<file path="src/rtl/hd44780_pkg.sv">
// Shared definitions for the HD44780 bus responder: FSM states, instruction
// opcode masks, error bit positions and the blank character used by clear.
package hd44780_pkg;

  typedef enum logic [1:0] {
    INIT8 = 2'd0,
    HI    = 2'd1,
    LO    = 2'd2,
    CLEAR = 2'd3
  } state_t;

  localparam int ERR_BUSY    = 0;
  localparam int ERR_SHORT_E = 1;
  localparam int ERR_RS      = 2;
  localparam int ERR_RW      = 3;

  localparam logic [7:0] BLANK_CHAR = 8'h20;

  // Instruction classes are matched as (byte & mask) == value.
  localparam logic [7:0] OP_CLEAR_MASK = 8'hFF, OP_CLEAR_VAL = 8'h01;
  localparam logic [7:0] OP_HOME_MASK  = 8'hFE, OP_HOME_VAL  = 8'h02;
  localparam logic [7:0] OP_ENTRY_MASK = 8'hFC, OP_ENTRY_VAL = 8'h04;
  localparam logic [7:0] OP_DISP_MASK  = 8'hF8, OP_DISP_VAL  = 8'h08;
  localparam logic [7:0] OP_SHIFT_MASK = 8'hF0, OP_SHIFT_VAL = 8'h10;
  localparam logic [7:0] OP_FUNC_MASK  = 8'hE0, OP_FUNC_VAL  = 8'h20;
  localparam logic [7:0] OP_CGRAM_MASK = 8'hC0, OP_CGRAM_VAL = 8'h40;
  localparam logic [7:0] OP_DDRAM_MASK = 8'h80, OP_DDRAM_VAL = 8'h80;

  function automatic logic op_is(input logic [7:0] b, input logic [7:0] mask,
                                 input logic [7:0] val);
    return (b & mask) == val;
  endfunction

endpackage

</file>
<file path="src/rtl/lcd_sync_edge.sv">
// Synchronizes the LCD bus, detects E edges and measures the E high width.
// Nibble/RS/RW are presented from the last sample taken while E was high.
module lcd_sync_edge #(
  parameter int E_MIN_HIGH = 10
) (
  input  logic       clk,
  input  logic       rst_n,
  input  logic [3:0] lcd_data,
  input  logic [2:0] lcd_ctrl,
  output logic       e_rise,
  output logic       e_fall,
  output logic [3:0] nibble,
  output logic       rs,
  output logic       rw,
  output logic       short_e
);

  localparam logic [15:0] MIN_W = 16'(E_MIN_HIGH);

  logic [6:0]  s1, s2;
  logic        e_prev;
  logic [3:0]  nib_q;
  logic        rs_q, rw_q;
  logic [15:0] high_cnt;

  always_ff @(posedge clk or negedge rst_n) begin
    if (!rst_n) begin
      s1       <= '0;
      s2       <= '0;
      e_prev   <= 1'b0;
      nib_q    <= '0;
      rs_q     <= 1'b0;
      rw_q     <= 1'b0;
      high_cnt <= '0;
    end else begin
      s1     <= {lcd_ctrl, lcd_data};
      s2     <= s1;
      e_prev <= s2[6];
      nib_q  <= s2[3:0];
      rs_q   <= s2[5];
      rw_q   <= s2[4];
      if (s2[6]) begin
        if (!e_prev)
          high_cnt <= 16'd1;
        else if (high_cnt != 16'hFFFF)
          high_cnt <= high_cnt + 16'd1;
      end
    end
  end

  assign e_rise  = s2[6] & ~e_prev;
  assign e_fall  = ~s2[6] & e_prev;
  assign nibble  = nib_q;
  assign rs      = rs_q;
  assign rw      = rw_q;
  assign short_e = high_cnt < MIN_W;

endmodule

</file>
<file path="src/rtl/hd44780_responder.sv">
// Bus-level model of an HD44780 character LCD: decodes 8/4-bit strobes,
// maintains a 32-entry DDRAM and flags controller timing/protocol errors.
module hd44780_responder
  import hd44780_pkg::*;
#(
  parameter int E_MIN_HIGH = 10,
  parameter int CMD_GAP    = 2000,
  parameter int CLEAR_GAP  = 80000
) (
  input  logic       clk,
  input  logic       rst_n,
  input  logic [3:0] lcd_data,
  input  logic [2:0] lcd_ctrl,
  input  logic [4:0] rd_addr,
  output logic [7:0] rd_data,
  output logic       cmd_valid,
  output logic       data_valid,
  output logic [7:0] cmd_byte,
  output logic [4:0] cur_addr,
  output logic       mode_4bit,
  output logic       display_on,
  output logic [3:0] err
);

  localparam int GAP_MAX = (CLEAR_GAP > CMD_GAP) ? CLEAR_GAP : CMD_GAP;

  logic       rst_sync_n;
  logic       e_rise, e_fall, short_e, s_rs, s_rw;
  logic [3:0] nibble;

  state_t      state;
  logic        inc;
  logic [3:0]  hi_nib;
  logic        hi_rs;
  logic [4:0]  clr_idx;
  logic [31:0] gap_cnt;
  logic        after_clear;
  logic [7:0]  ddram [32];

  logic       strobe_ok, gap_ok;
  logic [7:0] byte_full;
  logic       wr_en;
  logic [4:0] wr_addr;
  logic [7:0] wr_data;

  // Reset asserts immediately; release lets the core run from the second clk.
  always_ff @(posedge clk or negedge rst_n) begin
    if (!rst_n) rst_sync_n <= 1'b0;
    else        rst_sync_n <= 1'b1;
  end

  lcd_sync_edge #(.E_MIN_HIGH(E_MIN_HIGH)) u_sync (
    .clk      (clk),
    .rst_n    (rst_sync_n),
    .lcd_data (lcd_data),
    .lcd_ctrl (lcd_ctrl),
    .e_rise   (e_rise),
    .e_fall   (e_fall),
    .nibble   (nibble),
    .rs       (s_rs),
    .rw       (s_rw),
    .short_e  (short_e)
  );

  assign strobe_ok = e_fall & ~short_e & ~s_rw;
  assign byte_full = {hi_nib, nibble};
  assign gap_ok    = after_clear ? (gap_cnt >= 32'(CLEAR_GAP))
                                 : (gap_cnt >= 32'(CMD_GAP));

  always_comb begin
    wr_en   = 1'b0;
    wr_addr = cur_addr;
    wr_data = byte_full;
    if (state == CLEAR) begin
      wr_en   = 1'b1;
      wr_addr = clr_idx;
      wr_data = BLANK_CHAR;
    end else if (state == LO && strobe_ok && s_rs == hi_rs && hi_rs) begin
      wr_en = 1'b1;
    end
  end

  // DDRAM keeps its contents across reset.
  always_ff @(posedge clk) begin
    if (wr_en) ddram[wr_addr] <= wr_data;
  end

  assign rd_data = ddram[rd_addr];

  always_ff @(posedge clk or negedge rst_sync_n) begin
    if (!rst_sync_n) begin
      state       <= INIT8;
      mode_4bit   <= 1'b0;
      display_on  <= 1'b0;
      inc         <= 1'b1;
      cur_addr    <= '0;
      cmd_byte    <= '0;
      cmd_valid   <= 1'b0;
      data_valid  <= 1'b0;
      err         <= '0;
      hi_nib      <= '0;
      hi_rs       <= 1'b0;
      clr_idx     <= '0;
      gap_cnt     <= 32'(GAP_MAX);
      after_clear <= 1'b0;
    end else begin
      cmd_valid  <= 1'b0;
      data_valid <= 1'b0;
      if (gap_cnt < 32'(GAP_MAX)) gap_cnt <= gap_cnt + 32'd1;
      if (e_rise && !gap_ok)  err[ERR_BUSY]    <= 1'b1;
      if (e_fall && short_e)  err[ERR_SHORT_E] <= 1'b1;
      if (e_fall && s_rw)     err[ERR_RW]      <= 1'b1;

      case (state)
        INIT8: begin
          if (strobe_ok && (nibble == 4'h3 || nibble == 4'h2)) begin
            cmd_byte    <= {nibble, 4'h0};
            cmd_valid   <= 1'b1;
            gap_cnt     <= '0;
            after_clear <= 1'b0;
            if (nibble == 4'h2) begin
              mode_4bit <= 1'b1;
              state     <= HI;
            end
          end
        end
        HI: begin
          if (strobe_ok) begin
            hi_nib <= nibble;
            hi_rs  <= s_rs;
            state  <= LO;
          end
        end
        LO: begin
          if (strobe_ok) begin
            state <= HI;
            if (s_rs != hi_rs) begin
              err[ERR_RS] <= 1'b1;
            end else begin
              cmd_byte    <= byte_full;
              gap_cnt     <= '0;
              after_clear <= 1'b0;
              if (hi_rs) begin
                data_valid <= 1'b1;
                cur_addr   <= inc ? cur_addr + 5'd1 : cur_addr - 5'd1;
              end else begin
                cmd_valid <= 1'b1;
                if (op_is(byte_full, OP_CLEAR_MASK, OP_CLEAR_VAL)) begin
                  state       <= CLEAR;
                  clr_idx     <= '0;
                  after_clear <= 1'b1;
                end else if (op_is(byte_full, OP_HOME_MASK, OP_HOME_VAL)) begin
                  cur_addr <= '0;
                end else if (op_is(byte_full, OP_ENTRY_MASK, OP_ENTRY_VAL)) begin
                  inc <= byte_full[1];
                end else if (op_is(byte_full, OP_DISP_MASK, OP_DISP_VAL)) begin
                  display_on <= byte_full[2];
                end else if (op_is(byte_full, OP_FUNC_MASK, OP_FUNC_VAL)) begin
                  if (byte_full[4]) begin
                    mode_4bit <= 1'b0;
                    state     <= INIT8;
                  end
                end else if (op_is(byte_full, OP_DDRAM_MASK, OP_DDRAM_VAL)) begin
                  cur_addr <= {byte_full[6], byte_full[3:0]};
                end
              end
            end
          end
        end
        CLEAR: begin
          // The fill owns the DDRAM port; any strobe now is a busy violation.
          if (e_fall) err[ERR_BUSY] <= 1'b1;
          clr_idx <= clr_idx + 5'd1;
          if (clr_idx == 5'd31) begin
            cur_addr <= '0;
            inc      <= 1'b1;
            state    <= HI;
          end
        end
        default: state <= INIT8;
      endcase
    end
  end

endmodule

</file>
<file path="config.mk">
export PLATFORM = ihp-sg13g2
export DESIGN_NAME = hd44780_responder
export DESIGN_NICKNAME = d
export VERILOG_FILES = /design/src/rtl/hd44780_pkg.sv /design/src/rtl/lcd_sync_edge.sv /design/src/rtl/hd44780_responder.sv
export SDC_FILE = /design/constraint.sdc
export NUM_CORES = 1
export LEC_CHECK = 0
export BUFFER_PORTS_ARGS = -buffer_cell sg13g2_buf_2
export CAP_MARGIN = 30
export CELL_PAD_IN_SITES_DETAIL_PLACEMENT = 0
export CELL_PAD_IN_SITES_GLOBAL_PLACEMENT = 1
export CORE_AREA = 24 24 275 278
export CTS_BUF_LIST = sg13g2_buf_8
export DETAILED_ROUTE_END_ITERATION = 8
export DIE_AREA = 0 0 299 302
export GPL_TIMING_DRIVEN = 0
export HOLD_SLACK_MARGIN = 0.05
export PLACE_DENSITY = 0.88
export SYNTH_ARGS = -nofsm -noshare
export SYNTH_HDL_FRONTEND = slang
export SYNTH_SLANG_ARGS = --single-unit
</file>
<file path="constraint.sdc">
create_clock -name clk -period 3.65 [get_ports clk]
set_clock_uncertainty 0.05 [all_clocks]
set_input_delay 0 -clock clk [delete_from_list [all_inputs] [get_ports clk]]
set_output_delay 0 -clock clk [all_outputs]
set_load 0.01 [all_outputs]
</file>
==> out/qor.txt <==
Maximum clock path buffer count: 3
DRC Markers: 0
Filler cells: 3092
Tot Pwr: 7.81 mW
Via count: 10800
Pins over their fanout limit: 0
Layer with the highest usage: Metal2
CP max-delay cell: buf_1
Core Box Area: 0.0625 mm^2
IO Pins: 43
Post-Syn Area per Cell: 24.4 um^2
Min Tclk post-route: 2.06 ns
Average wire per standard cell: 33.5 um
Max Freq: 0.486 GHz
Setup TNS: 0 ns
Antenna violations before repair: 0
Grt Metal2 use: 0.213
H-tree levels: 3
Max-Cap Viols: 0
Synth top area share: 0.567
Commonest cells post-synth: dfrbpq_1 (361), mux2_1 (279), mux4_1 (80), buf_1 (59), nor2_1 (53)
Global placement routability congestion: 0.475
Count of final setup violators: 0
Unrepaired setup endpoints after global routing: no
Ant. Diodes: 0
Drt via density: 6.29
Hold WC Path Type: in -> reg
Synth Register Bits: 361
Metal4 Usage GRT: 0.00144
Synth top area cells: dfrbpq_1 (57%), mux2_1 (16%), mux4_1 (9.8%)
Global routing usage on Metal3: 0.130
CTS clk-pin slew, worst paths: 0.03 ns
Worst-Margin Slew: 0.539 ns
Dominant cell type by area after synthesis: dfrbpq_1
Pwr per Cell Area: 220 mW/mm^2
Most common cell in the synthesized netlist: dfrbpq_1
Layout overhead on the synthesized area: 13.7%
Die Span Y: 302 um
Post-CTS Setup Inserts: 0
Tap Cells: 0
Port Buffers: 37
Post-cts resize count: 0
CTS Buf Count: 55
P_leak: 1920 nW
Status: finished clean
Routed Antenna Nets: 0
Hold Fails Final Rpt: 0
DIE WIDTH: 299 um
Relative slew slack: 0.785
Final WL: 57600 um
CTS tree: done
Slew Limit Fails: 0
Register area share after synthesis: 0.567
Cell count after synthesis: 1277
Mapped cell area: 0.0312 mm^2
Peak supply drop: 0.00305 V
Root Buffer: buf_8
Clock latency on the worst-skew pair: 0.30 ns
Share of layout cells above drive strength 1: 0.107
Count of cell types in the netlist: 37
Crit path buf inv count: 5
Crit-path max FO: 8
CP Launch Type: input port
Synth Flop Type: dfrbpq_1
DR pass1 iterations: 4
First-pass GRT wire length: 86600 um
Worst Setup End Kind: primary output
Final worst path period share: 0.564
Number of global-route vias before repair: 11500
Initial core utilization: 0.499
Initial DRC count: 495
Yosys warning count: 1
Largest net degree at the start of global routing: 9
Required time of the worst setup path: 3.60 ns
Critical path's top delay family: buffers and inverters
WP data arrival: 2.01 ns
Half-perimeter wire length after detailed placement: 43700 um
Nets: 1729
Core Rows: 66
Remaining global-route overflow: 0
Sink Count: 361
Gr usage total: 0.0838
CP Class: in -> out
Max incr delay on CP: 0.45 ns
Die Footprint: 0.0903 mm^2
Cell mode on critical path: buf_1
Critical Path, Cell by Cell: buf_1 -> buf_1 -> buf_2 -> buf_1 -> mux4_1 -> mux4_1 -> mux2_1 -> buf_2
final cells by class:
| class | count | area [um^2] | share of cell area |
|---|---|---|---|
| flip-flops and latches | 361 | 17700 | 0.499 |
| repair buffers | 125 | 1050 | 0.0295 |
| clock buffers | 57 | 1340 | 0.0379 |
| clock inverters | 2 | 23.6 | 0.000666 |
| inverters | 22 | 120 | 0.00338 |
| plain buffers | 131 | 1340 | 0.0378 |
| tie cells | 257 | 1870 | 0.0526 |
| multi-input cells | 762 | 12000 | 0.339 |
worst paths after layout:
check                                       startpoint                endpoint  slack [ns]  cells after the start
worst max-delay path                        rd_addr[2]              rd_data[2]        1.59                      8
worst min-delay path                       lcd_ctrl[1]  u_sync.s1[5]$_DFF_PN0_        0.11                      2
worst max register to register    state[1]$_DFFE_PN0P_  ddram[10][0]$_DFFE_PP_        1.67                     11
worst min register to register  u_sync.s2[5]$_DFF_PN0_     u_sync.rs$_DFF_PN0_        0.14                      0
max in group asynchronous         rst_sync_n$_DFF_PN0_    gap_cnt[1]$_DFF_PN0_        2.38                      4
min in group asynchronous                        rst_n    rst_sync_n$_DFF_PN0_        0.17                      2
power by group:
group          internal (mW)  switching, mW
clock                   1.16          0.992
sequential              5.37         0.0122
combinational          0.134          0.144
cell usage in the layout, fill, tap and decap left out, drive strengths merged, types with 4 or more instances in the layout:
cell / Yosys / final
dfrbpq: 361 / 361
buf: 131 / 305
mux2: 279 / 279
tiehi: 1 / 257
mux4: 80 / 80
nor2: 56 / 56
o21ai: 50 / 50
nand2: 49 / 49
and2: 31 / 31
nand3: 31 / 31
nor3: 27 / 27
a21oi: 25 / 25
inv: 22 / 24
a21o: 23 / 23
nand2b: 15 / 15
nand4: 14 / 14
nor4: 13 / 13
xnor2: 11 / 11
or2: 11 / 11
nor2b: 11 / 11
and4: 10 / 10
a22oi: 9 / 9
dlygate4sd3: 0 / 8
and3: 6 / 6
nand3b: 4 / 4
logic make-up after synthesis:
kind of cell              after synthesis  share of synthesized area
AOI/OAI and AO/OA                     108                     0.0354
xor gates and xnor gates               13                    0.00606
buffers and inverters                 153                     0.0469
DFF                                   361                      0.567
muxes                                 359                      0.260
other                                   1                   0.000233
and+or+nand+nor                       282                     0.0837
flip-flops by register name, summed over array words and instances, names as in the netlist:
register         count
ddram              256
gap_cnt             32
u_sync.high_cnt     16
cmd_byte             8
u_sync.s1            7
u_sync.s2            7
clr_idx              5
cur_addr             5
err                  4
hi_nib               4
u_sync.nibble        4
state                2
after_clear          1
cmd_valid            1
data_valid           1
display_on           1
hi_rs                1
inc                  1
mode_4bit            1
rst_sync_n           1
u_sync.e_prev        1
u_sync.rs            1
u_sync.rw            1
through the flow:
stage / util / area (um^2) / setup slack, ns / hold WS [ns] / std cells
4_1_cts: 0.567 / 35400 / 1.56 / 0.0801 / 1717
3_5_place_dp: 0.543 / 33900 / 1.57 / 0.0417 / 1650
5_1_grt: 0.567 / 35400 / 1.47 / 0.0680 / 1717
3_3_place_gp: 0.534 / 33400 / 0.851 / 0.0413 / 1570
2_1_floorplan: - / 33000 / 1.46 / -0.0178 / 1533
6_report: 0.567 / 35400 / 1.59 / 0.112 / 1717
metal layers:
| layer | vias up | routed length, um |
|---|---|---|
| Metal5 | - | 21 |
| Metal4 | 2 | 1360 |
| Metal3 | 196 | 24600 |
| Metal2 | 5018 | 31600 |
| Metal1 | 5583 | - |
what timing repair did:
item                       4_1_cts  5_1_grt
setup endpoints to repair        0        0
hold buffers                     8        0
hold endpoints to repair         8        0
(Power assumes the default switching activity.)
